## src/rtl/via_link_pkg.sv

```systemverilog
// Shared types and constants for the VIA CB1/CB2 serial link engine.
package via_link_pkg;

  typedef enum logic [1:0] {
    StIdle,
    StTx,
    StWaitRx,
    StRx
  } link_state_e;

  localparam logic MODE_PLUS = 1'b0;
  localparam logic MODE_ADB  = 1'b1;

endpackage

```

## src/rtl/link_fifo.sv

```systemverilog
// Synchronous device-to-host byte FIFO; a push while full is accepted only if a pop
// happens on the same cycle.
module link_fifo #(
  parameter int unsigned DATA_W = 8,
  parameter int unsigned DEPTH  = 4
) (
  input  logic                     clk,
  input  logic                     rst_n,
  input  logic                     push,
  input  logic                     pop,
  input  logic [DATA_W-1:0]        din,
  output logic [DATA_W-1:0]        dout,
  output logic [$clog2(DEPTH):0]   level,
  output logic                     full,
  output logic                     empty
);

  localparam int unsigned AW = $clog2(DEPTH);

  logic [DATA_W-1:0] mem [DEPTH];
  logic [AW-1:0]     wr_q, rd_q;
  logic [AW:0]       cnt_q;
  logic              do_push, do_pop;

  assign full    = (cnt_q == (AW+1)'(DEPTH));
  assign empty   = (cnt_q == '0);
  assign do_pop  = pop && !empty;
  assign do_push = push && (!full || do_pop);
  assign dout    = mem[rd_q];
  assign level   = cnt_q;

  always_ff @(posedge clk or negedge rst_n) begin
    if (!rst_n) begin
      wr_q  <= '0;
      rd_q  <= '0;
      cnt_q <= '0;
    end else begin
      if (do_push) wr_q <= wr_q + AW'(1);
      if (do_pop)  rd_q <= rd_q + AW'(1);
      cnt_q <= cnt_q + (AW+1)'(do_push) - (AW+1)'(do_pop);
    end
  end

  // Storage needs no reset: occupancy is tracked by cnt_q alone.
  always_ff @(posedge clk) begin
    if (do_push) mem[wr_q] <= din;
  end

endmodule

```

## src/rtl/via_shift_link.sv

```systemverilog
// VIA CB1/CB2 shift-clock generator and serialiser for Mac Plus keyboard or SE ADB
// transfers, with an RX FIFO buffering device replies.
module via_shift_link
  import via_link_pkg::*;
#(
  parameter int unsigned DATA_W    = 8,
  parameter int unsigned HALF_PLUS = 1301,
  parameter int unsigned HALF_ADB  = 169,
  parameter int unsigned CNT_W     = 11,
  parameter int unsigned RX_DEPTH  = 4
) (
  input  logic                        clk32,
  input  logic                        _reset,
  input  logic                        clk8_en_p,
  input  logic                        mode,
  input  logic                        host_dat_i,
  input  logic                        adb_listen,
  output logic                        shift_clk,
  output logic                        dev_dat_o,
  input  logic                        rx_push,
  input  logic [DATA_W-1:0]           rx_din,
  output logic [DATA_W-1:0]           tx_data,
  output logic                        tx_strobe,
  output logic [$clog2(RX_DEPTH):0]   rx_level,
  output logic                        busy,
  output logic                        overflow
);

  localparam int unsigned BW = $clog2(DATA_W);

  link_state_e       state_q;
  logic              cur_mode_q;
  logic              attn_q;
  logic [CNT_W-1:0]  cnt_q;
  logic [BW-1:0]     bit_cnt_q;
  logic [DATA_W-1:0] tx_shift_q;
  logic [DATA_W-1:0] rx_byte_q;

  logic [CNT_W-1:0]  half_m1;
  logic              active, toggle, fall, rise, last;
  logic              adb_tx_start, tx_start, rx_start, pop_req;
  logic [DATA_W-1:0] fifo_dout;
  logic              fifo_full, fifo_empty;

  assign half_m1 = (cur_mode_q == MODE_ADB) ? CNT_W'(HALF_ADB - 1) : CNT_W'(HALF_PLUS - 1);
  assign active  = (state_q == StTx) || (state_q == StRx);
  assign toggle  = active && (cnt_q == half_m1);
  assign fall    = toggle && shift_clk;
  assign rise    = toggle && !shift_clk;
  assign last    = rise && (bit_cnt_q == BW'(DATA_W - 1));

  assign adb_tx_start = (state_q == StIdle) && (mode == MODE_ADB) && attn_q && adb_listen;
  assign tx_start     = adb_tx_start ||
                        ((state_q == StIdle) && (mode == MODE_PLUS) && !host_dat_i);
  // A pending host command always beats a buffered device reply.
  assign rx_start     = ((state_q == StIdle) && (mode == MODE_ADB) && !fifo_empty && !tx_start) ||
                        ((state_q == StWaitRx) && host_dat_i && !fifo_empty);
  assign pop_req      = clk8_en_p && rx_start;
  assign busy         = (state_q != StIdle);

  link_fifo #(
    .DATA_W (DATA_W),
    .DEPTH  (RX_DEPTH)
  ) u_fifo (
    .clk   (clk32),
    .rst_n (_reset),
    .push  (clk8_en_p && rx_push),
    .pop   (pop_req),
    .din   (rx_din),
    .dout  (fifo_dout),
    .level (rx_level),
    .full  (fifo_full),
    .empty (fifo_empty)
  );

  always_ff @(posedge clk32 or negedge _reset) begin
    if (!_reset) begin
      state_q    <= StIdle;
      cur_mode_q <= MODE_PLUS;
      attn_q     <= 1'b1;
      cnt_q      <= '0;
      bit_cnt_q  <= '0;
      tx_shift_q <= '0;
      rx_byte_q  <= '0;
      shift_clk  <= 1'b1;
      dev_dat_o  <= 1'b1;
      tx_data    <= '0;
      tx_strobe  <= 1'b0;
      overflow   <= 1'b0;
    end else if (clk8_en_p) begin
      tx_strobe <= 1'b0;
      if (rx_push && fifo_full && !pop_req) overflow <= 1'b1;

      if (!active) begin
        cnt_q     <= '0;
        shift_clk <= 1'b1;
      end else if (toggle) begin
        cnt_q     <= '0;
        shift_clk <= ~shift_clk;
      end else begin
        cnt_q <= cnt_q + CNT_W'(1);
      end

      if (fall && state_q == StTx) tx_shift_q <= {tx_shift_q[DATA_W-2:0], host_dat_i};
      if (fall && state_q == StRx) dev_dat_o <= rx_byte_q[BW'(DATA_W - 1) - bit_cnt_q];
      if (rise) bit_cnt_q <= last ? '0 : bit_cnt_q + BW'(1);

      unique case (state_q)
        StIdle: begin
          if (mode == MODE_ADB && host_dat_i) attn_q <= 1'b1;
          if (tx_start) begin
            state_q    <= StTx;
            cur_mode_q <= mode;
            if (adb_tx_start) attn_q <= 1'b0;
          end else if (rx_start) begin
            state_q    <= StRx;
            cur_mode_q <= mode;
            rx_byte_q  <= fifo_dout;
          end
        end
        StTx: begin
          if (last) begin
            tx_strobe <= 1'b1;
            tx_data   <= tx_shift_q;
            state_q   <= (cur_mode_q == MODE_PLUS) ? StWaitRx : StIdle;
          end
        end
        StWaitRx: begin
          if (rx_start) begin
            state_q   <= StRx;
            rx_byte_q <= fifo_dout;
          end
        end
        StRx: begin
          if (last) begin
            state_q   <= StIdle;
            dev_dat_o <= 1'b1;
          end
        end
      endcase
    end
  end

endmodule

```

## config.mk

```make
export PLATFORM = asap7
export DESIGN_NAME = via_shift_link
export DESIGN_NICKNAME = d
export VERILOG_FILES = /design/src/rtl/via_link_pkg.sv /design/src/rtl/link_fifo.sv /design/src/rtl/via_shift_link.sv
export SDC_FILE = /design/constraint.sdc
export NUM_CORES = 1
export LEC_CHECK = 0
export BUFFER_PORTS_ARGS = -buffer_cell BUFx2_ASAP7_75t_R
export CORE_MARGIN = 0.5
export CORE_UTILIZATION = 55
export CORNER = TC
export CTS_CLUSTER_SIZE = 24
export DETAILED_ROUTE_END_ITERATION = 7
export PLACE_DENSITY = 0.75
export SLEW_MARGIN = 30
export SYNTH_ARGS = -nofsm -noshare
export SYNTH_HDL_FRONTEND = slang
export SYNTH_SLANG_ARGS = --single-unit
export TNS_END_PERCENT = 30
```

## constraint.sdc

```tcl
# times in ps, capacitances in fF
create_clock -name clk32 -period 395 [get_ports clk32]
set_clock_uncertainty 5 [all_clocks]
set_input_delay 59.25 -clock clk32 [delete_from_list [all_inputs] [get_ports clk32]]
set_output_delay 59.25 -clock clk32 [all_outputs]
set_load 5 [all_outputs]
```

---- After elaboration in Yosys (flattened, before gate mapping) ----
Memory sizes are Yosys's and may differ from the RTL's.
Cells that the tools add are included.
storage, ports and cells
  word-level logic and storage cells ...... 111
  output and inout port bits .............. 16
  input bits .............................. 15
  memory bits (writable) .................. 32
  memories kept ........................... 1
  register bits after elaboration ......... 53
cells by class
  bitwise gates (word level) .............. 2
  reductions and logical operators ........ 46
  add/sub/neg operators ................... 7
  order comparisons ....................... 1
  equal/unequal tests ..................... 10
  mux-type cells .......................... 29
memories
  name        depth  width  rd ports  clocked after memory_dff  write ports  line             source
  u_fifo.mem  4      8      1         0                         1            link_fifo.sv:20  logic [DATA_W-1:0] mem [DEPTH];
operator list
  kind                                                                   count
  11-bit two-way mux                                                     3
  1-bit logical AND                                                      22
  8-bit two-way mux                                                      2
  8-bit one-hot mux with 2 select lines                                  1
  1-bit two-way mux                                                      15
  3-bit AND reduction                                                    4
  11-bit by 1-bit adder with 11-bit output (second input constant)       1
  11-bit equality test                                                   1
  2-bit two-way mux                                                      5
  2-bit AND reduction                                                    5
  2-bit one-hot mux with 4 select lines                                  1
  3-bit equality test (second input constant)                            2
  1-bit logical NOT                                                      6
  2-bit inequality test (second input constant)                          3
  2-bit nonzero test                                                     3
  2-bit by 1-bit adder with 2-bit output (second input constant)         2
  2-bit equality test (second input constant)                            2
  1-bit logical OR                                                       4
  3-bit by 4-bit < comparator with 1-bit output (second input constant)  1
  3-bit by 1-bit adder with 3-bit output                                 1
  3-bit by 1-bit adder with 3-bit output (second input constant)         1
  1-bit binary-select mux with 3-bit select                              1
  3-bit logical NOT                                                      1
  3-bit two-way mux                                                      1
  6 further kinds                                                        7

---- Longest topological paths before layout ----
Gate-level depths: netlist of run 1.
  depth in word-level cells ............... 14
  mapped depth ............................ 10
  depth with buffers taken out ............ 8

---- Modules after synthesis ----
Synthesis of run 1 repeated with hierarchy kept, for this count alone.
unflattened totals
  cells, all modules ...................... 465
  area, all modules ....................... 64.225 um^2
by module, submodules not included
  module          instances  area each (um^2)  cells an instance  sequential area each (um^2)
  via_shift_link  1          36.290            257                17.438
  link_fifo       1          27.935            208                11.985

---- Worst setup path after synthesis of run 1 ----
Ideal clock, no wire load.
  path kind ............................... register -> register
  from .................................... register state_q[0]
  to ...................................... register u_fifo.cnt_q[2] (netlist: u_fifo.level[2])
  stages on the path, launching flop included .. 11
  library setup time ...................... 19.0 ps
  data required time ...................... 371.0 ps
  slack ................................... 16.6 ps
  clock period less this slack ............ 378.4 ps
  buffers on the path ..................... 3
  data arrival time ....................... 354.4 ps
  cell sequence ........................... DFFASRHQNx1 > BUFx6f > INVx1 > OR3x1 > AO221x1 > BUFx2 > BUFx2 > OR2x2 > FAx1 > XNOR2x2 > XNOR2x2
on the way
  cells in the longest elaborated chain, start to end .. 14
  elaborated cells between the ends (all ways) .. 20
  those cells by class .................... add/sub (2); eq/ne (1); reduce/logical (17)
ends and longest elaborated chain
  item                                             line                                                              source
  start: declaration                               via_shift_link.sv:31                                              link_state_e state_q;
  start signal: assignment                         via_shift_link.sv:78                                              state_q <= StIdle;
  start signal: assignment                         via_shift_link.sv:112                                             state_q <= StTx;
  start signal: assignment                         via_shift_link.sv:116                                             state_q <= StRx;
  2-bit logical NOT                                via_shift_link.sv:52, via_shift_link.sv:54, via_shift_link.sv:56
  1-bit logical AND                                via_shift_link.sv:52, via_shift_link.sv:56
  1-bit logical AND (2 in series)                  via_shift_link.sv:52                                              assign adb_tx_start = (state_q == StIdle) && (mode == MODE_ADB) && attn_q && adb_listen;
  1-bit logical OR                                 via_shift_link.sv:53                                              assign tx_start = adb_tx_start ||
  1-bit logical NOT                                via_shift_link.sv:56                                              assign rx_start = ((state_q == StIdle) && (mode == MODE_ADB) && !fifo_empty && !tx_start) ||
  1-bit logical AND                                via_shift_link.sv:56
  1-bit logical OR (*)                             via_shift_link.sv:56
  1-bit logical AND (*)                            via_shift_link.sv:58                                              assign pop_req = clk8_en_p && rx_start;
  1-bit logical AND (*)                            link_fifo.sv:27                                                   assign do_pop = pop && !empty;
  1-bit logical OR                                 link_fifo.sv:28                                                   assign do_push = push && (!full || do_pop);
  1-bit logical AND                                link_fifo.sv:28
  3-bit by 1-bit adder with 3-bit output           link_fifo.sv:40                                                   cnt_q <= cnt_q + (AW+1)'(do_push) - (AW+1)'(do_pop);
  3-bit by 1-bit subtractor with 3-bit output (*)  link_fifo.sv:40
  end signal: assignment                           link_fifo.sv:40
  end: declaration                                 link_fifo.sv:22                                                   logic [AW:0] cnt_q;
Every way passes the cells marked *; elsewhere a longest branch is shown, timed or not.
A chain may end at the register's enable or synchronous reset.

---- Worst setup path in the final report of run 1 ----
  from .................................... register state_q[1]
  to ...................................... memory u_fifo.mem[3][4]
on the way
  cells in the longest elaborated chain, start to end .. 14
  elaborated cells between the ends (all ways) .. 20
  those cells by class .................... eq/ne (1); mux (2); reduce/logical (17)
ends and longest elaborated chain
  item                                         line                                                              source
  2-bit logical NOT                            via_shift_link.sv:52, via_shift_link.sv:54, via_shift_link.sv:56
  1-bit logical AND                            via_shift_link.sv:52, via_shift_link.sv:56
  1-bit logical AND (2 in series)              via_shift_link.sv:52
  1-bit logical OR                             via_shift_link.sv:53
  1-bit logical NOT                            via_shift_link.sv:56
  1-bit logical AND                            via_shift_link.sv:56
  1-bit logical OR (*)                         via_shift_link.sv:56
  1-bit logical AND (*)                        via_shift_link.sv:58
  1-bit logical AND (*)                        link_fifo.sv:27
  1-bit logical OR (*)                         link_fifo.sv:28
  1-bit logical AND (*)                        link_fifo.sv:28
  1-bit two-way mux (*)                        link_fifo.sv:46                                                   if (do_push) mem[wr_q] <= din;
  1-bit two-way mux (implied by the code) (*)  link_fifo.sv:46
  end: declaration                             link_fifo.sv:20
Marks and branches as above.

==> reports/results.txt, run 1 <==
net switching share of the total power: 36.6%
worst vdd rail ir drop: 0.00680 V
DR iter-0 viols: 141
count of endpoints failing hold in the final timing report: 0
Max-Slew Margin vs Limit: 58.8%
most common library cell in the layout ignoring fill and taps: INVx1_ASAP7_75t_R
capture instance of the worst register-to-register path: u_fifo.mem[3][4]
number of antenna cells inserted: 0
filler cell count: 661
chip width: 11.9 um
largest net degree at the start of global routing: 35
cells taking the most area after synthesis: DFFASRHQNx1_ASAP7_75t_R, DFFHQNx1_ASAP7_75t_R, AO21x1_ASAP7_75t_R
I/O pin cnt: 31
CTS Root Buffer Type: BUFx4_ASAP7_75t_R
Post-Syn Area per Cell: 0.134 um^2
switching power summed over all nets: 0.388 mW
global router's overall resource usage: 10.3%
Sequential cell area: 29.4 um^2
share of total power in combinational logic: 42.9%
largest family of logic cells by synthesized area: simple AND/OR/NAND/NOR gates
setup repair after global routing missed its margin: false
largest fanout on the critical path: 26
critical path's top delay family: simple AND/OR/NAND/NOR gates
arrival time of the worst setup path: 397 ps
max incr delay on CP: 95 ps
maximum level of the CTS H-tree: 3
number of placement rows: 40
ys async rst share: 62.4%
setup total negative slack: 0 ps
Gates resized, CTS repair: 0
sequential area share after synthesis: 45.1%
area of the die: 141 um^2
number of instances in the synthesized netlist: 488
Post-CTS Setup Repair Bufs: 0
number of buffers created by CTS: 9
core outline area: 117 um^2
count of port buffers added during placement: 30
biggest area consumer among synthesized cells: DFFASRHQNx1_ASAP7_75t_R
stages on the worst setup path: 5
detailed placer's ending HPWL: 818 um
number of register bits inferred by synthesis: 85
final critical path time including I/O delays and setup: 351 ps
power share of the sequential group: 41.6%
reg-to-reg critical path startpoint: state_q[1]
path type of the worst min-delay path: in2async
nature of the critical path startpoint: flip-flop
Critical Path, Cell by Cell: NAND2x2 -> AOI211x1 -> OR4x2 -> NAND2x1 -> AO21x1
Final Setup Violations: 0
area of combinational cells with multiple inputs: 29.5 um^2
R2R setup slack: 44 ps
synthesized-area fraction occupied by ao, oa, aoi and oai cells: 20.0%
most used flip-flop cell after synthesis: DFFASRHQNx1_ASAP7_75t_R
timing-limited maximum frequency: 2850 MHz
number of sinks handled by clock tree synthesis: 85
drt drc: 0
Skew-Pair Late Insertion Delay: 64 ps
synth unique cells: 37
critical path required time: 441 ps
via count of the routed design: 4476
utilization after layout: 62.4%
critical path endpoint: u_fifo.mem[3][4]
Yosys warnings: 1
remaining global-route overflow: 0
proportion of layout cells with a drive suffix above 1: 25.0%
layout-stage area growth over the synthesis result: 11.6%
count of final max-slew check failures: 0
post-layout total power: 1.06 mW
final layout net count: 584
leakage power: 52.3 nW
commonest cells after routing, fill and taps aside: INVx1_ASAP7_75t_R, AO21x1_ASAP7_75t_R, DFFASRHQNx1_ASAP7_75t_R, TIEHIx1_ASAP7_75t_R, AND3x1_ASAP7_75t_R
number of hold buffers added after CTS: 0
relative contribution of the clock network to total power: 15.5%
die extent in y: 11.9 um
slowest library cell on the worst path: OR4x2_ASAP7_75t_R
first-pass detailed-route iteration total: 3
post-synthesis share of cell area spent on xor and xnor gates: 3.69%
Worst Setup End Kind: flip-flop
final routed wire length divided by cell count: 1.71 um
clk slew on worst S/H paths: 26 ps
first element of the critical path: state_q[1]
fraction of the mapped netlist area in adder cells: 0.313%
Cell Area, Synth: 65.2 um^2
Cell Int Power: 0.671 mW
total wire length after detailed routing: 1110 um
CTS tree: built
Synth top area share: 30.8%
simple-gate area share of the yosys netlist: 21.3%
total power per unit cell area: 14600 nW/um^2
Tightest Pin Transition: 132 ps
number of global-route vias before repair: 4170
MaxCap Viol Count: 0
starting density of the core: 55.9%
Bufs on Longest Clock Path: 2
routability congestion estimate: 0.553
global-route wire length before repair: 1870 um
final cycle utilization of the critical path: 88.8%
via density per instance: 6.85
type of the worst setup path: reg2reg
Final ANT Viol Nets: 0
number of buffers and inverters on the critical path: 0
count of cells along the worst register-to-register path: 5
outcome: finished, final reports clean
## synth_stat cells (5+ instances only)
master / count
AO21x1_ASAP7_75t_R: 60
BUFx6f_ASAP7_75t_R: 5
XNOR2x2_ASAP7_75t_R: 12
DFFASRHQNx1_ASAP7_75t_R: 53
OA21x2_ASAP7_75t_R: 31
OAI21x1_ASAP7_75t_R: 6
OR3x1_ASAP7_75t_R: 8
OA211x2_ASAP7_75t_R: 19
NAND2x1_ASAP7_75t_R: 29
AND3x1_ASAP7_75t_R: 41
NOR2x1_ASAP7_75t_R: 18
OR4x1_ASAP7_75t_R: 24
AND2x2_ASAP7_75t_R: 5
AND4x1_ASAP7_75t_R: 10
BUFx2_ASAP7_75t_R: 23
DFFHQNx1_ASAP7_75t_R: 32
INVx1_ASAP7_75t_R: 79
## through the flow
| stage | std cells | hold slack [ps] | setup WS [ps] | area [um^2] |
|---|---|---|---|---|
| final | 653 | 0.459 | 44.1 | 72.7 |
| after CTS | 653 | 2.24 | 46.6 | 72.7 |
| after detailed placement | 637 | 52.2 | 46.1 | 70.9 |
| after floorplan | 540 | 27.6 | 16.6 | 67.5 |
| after global placement | 637 | 51.9 | 51.0 | 70.9 |
| after global routing | 653 | 0.845 | 32.5 | 72.7 |
## power groups by stage
stage / Combinational [mW] / Sequential [mW] / Clock (mW)
floorplan: 0.417 / 0.437 / 0
global placement: 0.447 / 0.448 / 0
detailed placement: 0.453 / 0.450 / 0
CTS: 0.454 / 0.441 / 0.166
global route: 0.477 / 0.447 / 0.173
finish: 0.454 / 0.440 / 0.164
## how the worst min path moves through the flow
stage | to | from | slack, ps
2_1_floorplan | attn_q | _reset | 28
3_3_place_gp | overflow | overflow | 52
3_5_place_dp | overflow | overflow | 52
4_1_cts | u_fifo.wr_q[1] | _reset | 2
5_1_grt | u_fifo.wr_q[1] | _reset | 0.8
6_report | u_fifo.wr_q[1] | _reset | 0.5
## cell type report
type	count	area share, %
clock inverter	3	0.301
timing repair buffer	47	5.05
sequential	85	40.4
clock buffer	13	2.22
tap	80	3.21
multi-input combinational	291	40.6
inverter	81	4.97
tie	53	3.19
## state kept, by name, summed over array words and instances (netlist names), 2 cells and up
register and cells:
tx_data 8, u_fifo.rd_q 2, tx_shift_q 8, rx_byte_q 8
u_fifo.wr_q 2, state_q 2, u_fifo.level 3, bit_cnt_q 3
u_fifo.mem 32, cnt_q 11
## cells by family after synthesis
group,Yosys count
xor gates and xnor gates,15
DFF,85
and+or+nand+nor,148
AOI/OAI and AO/OA,127
buffers and inverters,111
other,1
adders and majority gates,1
## routing by layer
layer,wire (um),vias to the layer above,track usage [%]
M7,0,-,0
M1,-,1754,-
M4,79,27,2.09
M3,575,215,21.3
M2,443,2480,24.9
M6,0,0,0
M5,16,0,2.24
No activity file was read; power rests on OpenSTA's default activity.
==> inputs of run 2 (changes only) <==
--- a/config.mk
+++ b/config.mk
@@ -7,11 +7,12 @@
 export LEC_CHECK = 0
 export BUFFER_PORTS_ARGS = -buffer_cell BUFx2_ASAP7_75t_R
 export CORE_MARGIN = 0.5
-export CORE_UTILIZATION = 55
+export CORE_UTILIZATION = 59
 export CORNER = TC
 export CTS_CLUSTER_SIZE = 24
 export DETAILED_ROUTE_END_ITERATION = 7
-export PLACE_DENSITY = 0.75
+export HOLD_SLACK_MARGIN = 15.0
+export PLACE_DENSITY = 0.8
 export SLEW_MARGIN = 30
 export SYNTH_ARGS = -nofsm -noshare
 export SYNTH_HDL_FRONTEND = slang
==> constraint.sdc (replaced) <==
# times in ps, capacitances in fF
create_clock -name clk32 -period 395 [get_ports clk32]
set_clock_uncertainty 5 [all_clocks]
set_input_delay 19.75 -clock clk32 [delete_from_list [all_inputs] [get_ports clk32]]
set_output_delay 19.75 -clock clk32 [all_outputs]
set_load 5 [all_outputs]
==> run 2 against run 1 <==
- critical path depth up 2
- sequential share of layout area shrank 1.7 points
- fmax decreased by 2.0%
- hold slack improved by 21 ps
- combinational power up 2%
- global-route usage rose by 0.85 points
- via count up 6.5%
- final cell count increased by 6.9%
- first-iteration DRC count down 31%
- total power fell by 0.12%
- clock power decreased by 6%
- highest routed layer unchanged
==> reports/results.txt, run 2 (same netlist as run 1, synthesis figures left out) <==
count of cells along the worst register-to-register path: 7 (+2)
final critical path time including I/O delays and setup: 358 ps (+7.26 ps)
final cycle utilization of the critical path: 90.7% (+1.8 points)
MaxCap Viol Count: 0 (unchanged)
Tightest Pin Transition: 149 ps (+16.8 ps)
chip width: 11.5 um (-3.2%)
slowest library cell on the worst path: OR4x2_ASAP7_75t_R
number of antenna cells inserted: 0 (unchanged)
I/O pin cnt: 31 (unchanged)
top routing layer used: M5
largest net degree at the start of global routing: 35 (unchanged)
total M4 wirelength after detailed routing: 107 um (+35%)
global-route wire length before repair: 1960 um (+4.4%)
final layout net count: 633 (+8.4%)
critical path required time: 458 ps (+16 ps)
path type of the worst min-delay path: in2async
layout-stage area growth over the synthesis result: 16.5%
remaining global-route overflow: 0 (unchanged)
max incr delay on CP: 93 ps (about the same)
total power per unit cell area: 13900 nW/um^2 (-4.4%)
Placed Instances: 629 (-1.3%)
clk slew on worst S/H paths: 43 ps (+17 ps)
reg-to-reg critical path startpoint: attn_q
Largest Register: u_fifo.mem
Largest register FFs: 32 (unchanged)
DR iter-0 viols: 97 (-31%)
number of placement rows: 38 (-5.0%)
drt drc: 0 (unchanged)
Bufs on Longest Clock Path: 2 (unchanged)
setup repair after global routing missed its margin: false
type of the worst setup path: reg2reg
final routed wire length divided by cell count: 1.68 um (-1.6%)
setup total negative slack: 0 ps (unchanged)
nature of the critical path startpoint: flip-flop
post-layout total power: 1.06 mW (-0.12%)
CTS Root Buffer Type: BUFx2_ASAP7_75t_R
outcome: finished, final reports clean
CTS tree: built
stages on the worst setup path: 7 (+2)
Worst Setup End Kind: flip-flop
routability congestion estimate: 0.548 (-0.92%)
count of final max-slew check failures: 0 (unchanged)
die extent in y: 11.5 um (-3.2%)
number of buffers and inverters on the critical path: 3 (+3)
first-pass detailed-route iteration total: 4 (+1)
timing-limited maximum frequency: 2790 MHz (-2.0%)
via count of the routed design: 4767 (+6.5%)
count of endpoints failing hold in the final timing report: 0 (unchanged)
first element of the critical path: attn_q
routed length on M2: 423 um (-4.5%)
count of port buffers added during placement: 30 (unchanged)
count of placed standard cells in the final layout, fillers left out: 698 (+6.9%)
number of global-route vias before repair: 4346 (+4.2%)
R2R setup slack: 37 ps (-7 ps)
Critical Path, Cell by Cell: INVx1 -> AOI211x1 -> OR4x2 -> BUFx3 -> AND3x1 -> BUFx2 -> AO21x1
number of buffers created by CTS: 9 (unchanged)
arrival time of the worst setup path: 421 ps (+24 ps)
Skew-Pair Late Insertion Delay: 69 ps (+5 ps)
largest fanout on the critical path: 25 (-3.8%)
Final ANT Viol Nets: 0 (unchanged)
area of all placed cells without fillers: 76.0 um^2 (+4.5%)
Max-Slew Margin vs Limit: 53.5% (-5.3 points)
core outline area: 107 um^2 (-8.3%)
Placement Cell Area: 70.4 um^2 (-0.66%)
leakage power: 55.9 nW (+6.8%)
critical path's top delay family: simple AND/OR/NAND/NOR gates
leading registers by flop count: u_fifo.mem x32, cnt_q x11
capture instance of the worst register-to-register path: u_fifo.mem[2][0]
number of sinks handled by clock tree synthesis: 85 (unchanged)
global router's overall resource usage: 11.2% (+0.85 points)
total wire length after detailed routing: 1170 um (+5.2%)
worst vdd rail ir drop: 0.00765 V (+13%)
Final Setup Violations: 0 (unchanged)
via density per instance: 6.83 (-0.36%)
proportion of layout cells with a drive suffix above 1: 30.9% (+5.9 points)
detailed placer's ending HPWL: 797 um (-2.5%)
commonest cells after routing, fill and taps aside: BUFx2_ASAP7_75t_R, INVx1_ASAP7_75t_R, AO21x1_ASAP7_75t_R
maximum level of the CTS H-tree: 3 (unchanged)
area of the die: 133 um^2 (-6.2%)
starting density of the core: 61.0% (+5.1 points)
M3 layer wire length in the routed design: 619 um (+7.7%)
most common library cell in the layout ignoring fill and taps: BUFx2_ASAP7_75t_R
==> run 2: cell count changes in the layout (fill, tap and decap cells not counted), sizes merged <==
cell  previous run  this run
BUF             60       109
==> run 2: how the worst max path moves through the flow <==
stage / to / slack (ps)
after detailed placement: u_fifo.mem[1][2] / 49
after global placement: u_fifo.mem[3][1] / 57
after CTS: u_fifo.mem[2][7] / 45
after global routing: u_fifo.mem[1][2] / 27
after floorplan: u_fifo.level[2] / 17
final: u_fifo.mem[2][0] / 37
==> run 2: area by class of cell <==
type	instances	area, um^2
fill	564	30.9
clock inverter	3	0.292
sequential	85	29.4
tap	76	2.22
clock buffer	13	1.40
multi-input combinational	291	29.5
tie	53	2.32
inverter	81	3.62
timing repair buffer	96	7.19
==> run 2: per-stage QoR <==
stage / setup WS, ps / util, % / hold WS (ps)
final: 36.8 / 71.1 / 21.2
after global routing: 27.0 / 71.1 / 22.4
after CTS: 45.2 / 71.0 / 15.4
after detailed placement: 49.0 / 65.9 / 41.1
after global placement: 56.9 / 65.9 / 41.1
after floorplan: 16.6 / - / -11.9
==> run 2: repair_timing <==
action	CTS	global route
hold buffers	52	1
hold endpoints to repair	76	1
setup buffers	0	0
gates resized for setup	0	0
==> run 2: where the power goes <==
| group | switching [mW] | leakage, nW | internal (mW) |
|---|---|---|---|
| registers | 0.0709 | 16.3 | 0.369 |
| logic | 0.236 | 37.6 | 0.228 |
| clock network | 0.0899 | 2.03 | 0.0640 |
==> run 2: tightest hold or removal path: cells and delay by family <==
family / cells / cell delay (ps)
buf+inv: 5 / 118
==> run 2: routing by layer <==
| layer | up-vias | track usage (%) |
|---|---|---|
| M1 | 1852 | - |
| M2 | 2592 | 25.7 |
| M3 | 293 | 23.7 |
| M4 | 30 | 2.84 |
| M5 | 0 | 2.32 |
| M6 | 0 | 0 |
| M7 | - | 0 |
==> inputs of run 3 (changes only) <==
--- a/config.mk
+++ b/config.mk
@@ -6,13 +6,16 @@
 export NUM_CORES = 1
 export LEC_CHECK = 0
 export BUFFER_PORTS_ARGS = -buffer_cell BUFx2_ASAP7_75t_R
+export CELL_PAD_IN_SITES_DETAIL_PLACEMENT = 1
+export CELL_PAD_IN_SITES_GLOBAL_PLACEMENT = 1
 export CORE_MARGIN = 0.5
-export CORE_UTILIZATION = 59
+export CORE_UTILIZATION = 49
 export CORNER = TC
 export CTS_CLUSTER_SIZE = 24
 export DETAILED_ROUTE_END_ITERATION = 7
 export HOLD_SLACK_MARGIN = 15.0
-export PLACE_DENSITY = 0.8
+export PLACE_DENSITY_LB_ADDON = 0.1
+export RECOVER_POWER = 25
 export SLEW_MARGIN = 30
 export SYNTH_ARGS = -nofsm -noshare
 export SYNTH_HDL_FRONTEND = slang
==> run 3 against run 2 <==
- final cell count shrank 1.3%
- die area is 19% higher
- clock power rose by 6%
- cell area shrank 1.2%
- largest cell class unchanged
- non-clock buffer count down 17
- register-to-register slack better by 7 ps
- hold slack worse by 2.5 ps
- critical endpoint is now u_fifo.level[2]
==> reports/results.txt, run 3 (same netlist as run 1, synthesis figures left out) <==
Final Setup Violations: 0 (unchanged)
detailed placer's ending HPWL: 868 um (+8.9%)
total wire length after detailed routing: 1260 um (+7.1%)
core outline area: 130 um^2 (+21%)
setup total negative slack: 0 ps (unchanged)
MaxCap Viol Count: 0 (unchanged)
count of port buffers added during placement: 30 (unchanged)
Post-CTS Setup Repair Bufs: 0 (unchanged)
final layout net count: 616 (-2.7%)
outcome: finished, final reports clean
arrival time of the worst setup path: 394 ps (-27 ps)
die extent in y: 12.5 um (+8.9%)
Worst Hold End: u_fifo.mem[1][3]
HP Start: rx_din[3]
critical path required time: 438 ps (-20 ps)
Largest register FFs: 32 (unchanged)
type of the worst setup path: reg2reg
largest fanout on the critical path: 6 (-76%)
Final ANT Viol Nets: 0 (unchanged)
M3 layer wire length in the routed design: 671 um (+8.4%)
final routed wire length divided by cell count: 1.82 um (+8.5%)
timing-limited maximum frequency: 2850 MHz (+1.9%)
clk slew on worst S/H paths: 26 ps (-16 ps)
global routing usage on M4: 2.01% (-0.84 points)
leakage power: 54.3 nW (-2.8%)
remaining global-route overflow: 0 (unchanged)
total power per unit cell area: 14200 nW/um^2 (+2.0%)
drt drc: 0 (unchanged)
M3 global-route usage: 22.5% (-1.2 points)
count of final max-slew check failures: 0 (unchanged)
Tightest Pin Transition: 166 ps (+16.9 ps)
Skew-Pair Late Insertion Delay: 65 ps (-4 ps)
largest net degree at the start of global routing: 36 (+2.9%)
chip width: 12.5 um (+8.9%)
Gates resized, CTS repair: 0 (unchanged)
number of global-route vias before repair: 4429 (+1.9%)
post-layout total power: 1.07 mW (+0.80%)
GR Layer Usage M2: 24.3% (-1.4 points)
reg-to-reg critical path startpoint: state_q[1]
final critical path time including I/O delays and setup: 351 ps (-6.84 ps)
CTS tree: built
capture instance of the worst register-to-register path: u_fifo.level[2]
via count of the routed design: 4537 (-4.8%)
Max-Slew Margin vs Limit: 48.3% (-5.3 points)
path type of the worst min-delay path: in2reg
maximum level of the CTS H-tree: 3 (unchanged)
Sequential cell area: 29.4 um^2 (unchanged)
area of combinational cells with multiple inputs: 29.5 um^2 (unchanged)
final cycle utilization of the critical path: 88.9% (-1.7 points)
area of the die: 157 um^2 (+19%)
first-pass detailed-route iteration total: 4 (unchanged)
worst vdd rail ir drop: 0.00385 V (-50%)
global router's overall resource usage: 10.6% (-0.55 points)
setup repair after global routing missed its margin: false
number of sinks handled by clock tree synthesis: 85 (unchanged)
starting density of the core: 50.2% (-11 points)
number of antenna cells inserted: 0 (unchanged)
via density per instance: 6.58 (-3.6%)
leading registers by flop count: u_fifo.mem x32, cnt_q x11
routed length on M2: 499 um (+18%)
nature of the critical path startpoint: flip-flop
filler cell count: 1010 (+79%)
Worst Setup End Kind: flip-flop
number of buffers created by CTS: 9 (unchanged)
global-route wire length before repair: 2090 um (+7.0%)
Min-Delay Path Depth: 5
R2R setup slack: 44 ps (+7 ps)
layout-stage area growth over the synthesis result: 15.2%
count of endpoints failing hold in the final timing report: 0 (unchanged)
I/O pin cnt: 31 (unchanged)
most used routing layer in global routing: M2
total M4 wirelength after detailed routing: 59 um (-45%)
DR iter-0 viols: 134 (+38%)
proportion of layout cells with a drive suffix above 1: 28.8% (-2.1 points)
Largest Register: u_fifo.mem
CTS Root Buffer Type: BUFx4_ASAP7_75t_R
most common library cell in the layout ignoring fill and taps: INVx1_ASAP7_75t_R
routability congestion estimate: 0.524 (-4.3%)
number of placement rows: 42 (+11%)
Bufs on Longest Clock Path: 2 (unchanged)
commonest cells after routing, fill and taps aside: INVx1_ASAP7_75t_R, BUFx2_ASAP7_75t_R, AO21x1_ASAP7_75t_R
count of cells along the worst register-to-register path: 8 (+1)
==> run 3: cell count changes in the layout (fill, tap and decap cells not counted), sizes merged <==
cell	before	now
BUF	109	93
INV	84	83
==> run 3: cell type report <==
type	count	area share (%)
clock buffer	14	2.25
clock inverter	2	0.155
inverter	81	4.81
multi-input combinational	291	39.3
sequential	85	39.2
tap	84	3.26
tie	53	3.09
timing repair buffer	79	7.92
==> run 3: worst max path at each step <==
stage / to / slack (ps) / start / depth (start not counted)
2_1_floorplan: u_fifo.level[2] / 17 / state_q[0] / 10
3_3_place_gp: u_fifo.level[2] / 58 / state_q[1] / 8
3_5_place_dp: u_fifo.level[2] / 51 / state_q[1] / 8
4_1_cts: u_fifo.level[2] / 46 / state_q[1] / 8
5_1_grt: u_fifo.level[2] / 33 / state_q[1] / 8
6_report: u_fifo.level[2] / 44 / state_q[1] / 8
==> run 3: timing repair <==
item,CTS,global route
hold endpoints to repair,84,1
hold buffers,34,1
setup endpoints to repair,0,0
==> run 3: power breakdown <==
group	switching (mW)	total, mW	internal (mW)
combinational	0.235	0.461	0.226
sequential	0.0703	0.441	0.370
clock	0.0846	0.164	0.0796
==> run 3: worst max-delay path, cell delays in order (launching register included) <==
cell                     delay [ps]
DFFASRHQNx1_ASAP7_75t_R          87
INVx1_ASAP7_75t_R                33
AND4x1_ASAP7_75t_R               49
AOI21x1_ASAP7_75t_R              19
XNOR2x2_ASAP7_75t_R              34
NOR2x1_ASAP7_75t_R               13
FAx1_ASAP7_75t_R                 25
XNOR2x2_ASAP7_75t_R              41
XNOR2x2_ASAP7_75t_R              28
==> run 3: routing by layer <==
metal  vias to the layer above  part of all wire, %
M5                           0                  1.9
M7                           -                    0
M3                         146                   53
M1                        1818                    -
M4                          32                  4.7
M2                        2541                   40
M6                           0                    0
==> run 3: metrics by stage <==
step	utilization (%)	worst slack (ps)	area [um^2]	std cells	hold WS, ps
2_1_floorplan	-	16.6	67.5	540	-11.9
3_3_place_gp	54.5	57.6	70.8	638	48.7
3_5_place_dp	54.5	51.3	70.8	638	50.7
4_1_cts	57.8	45.9	75.0	688	16.4
5_1_grt	57.9	32.7	75.1	689	16.3
6_report	57.9	43.6	75.1	689	18.6
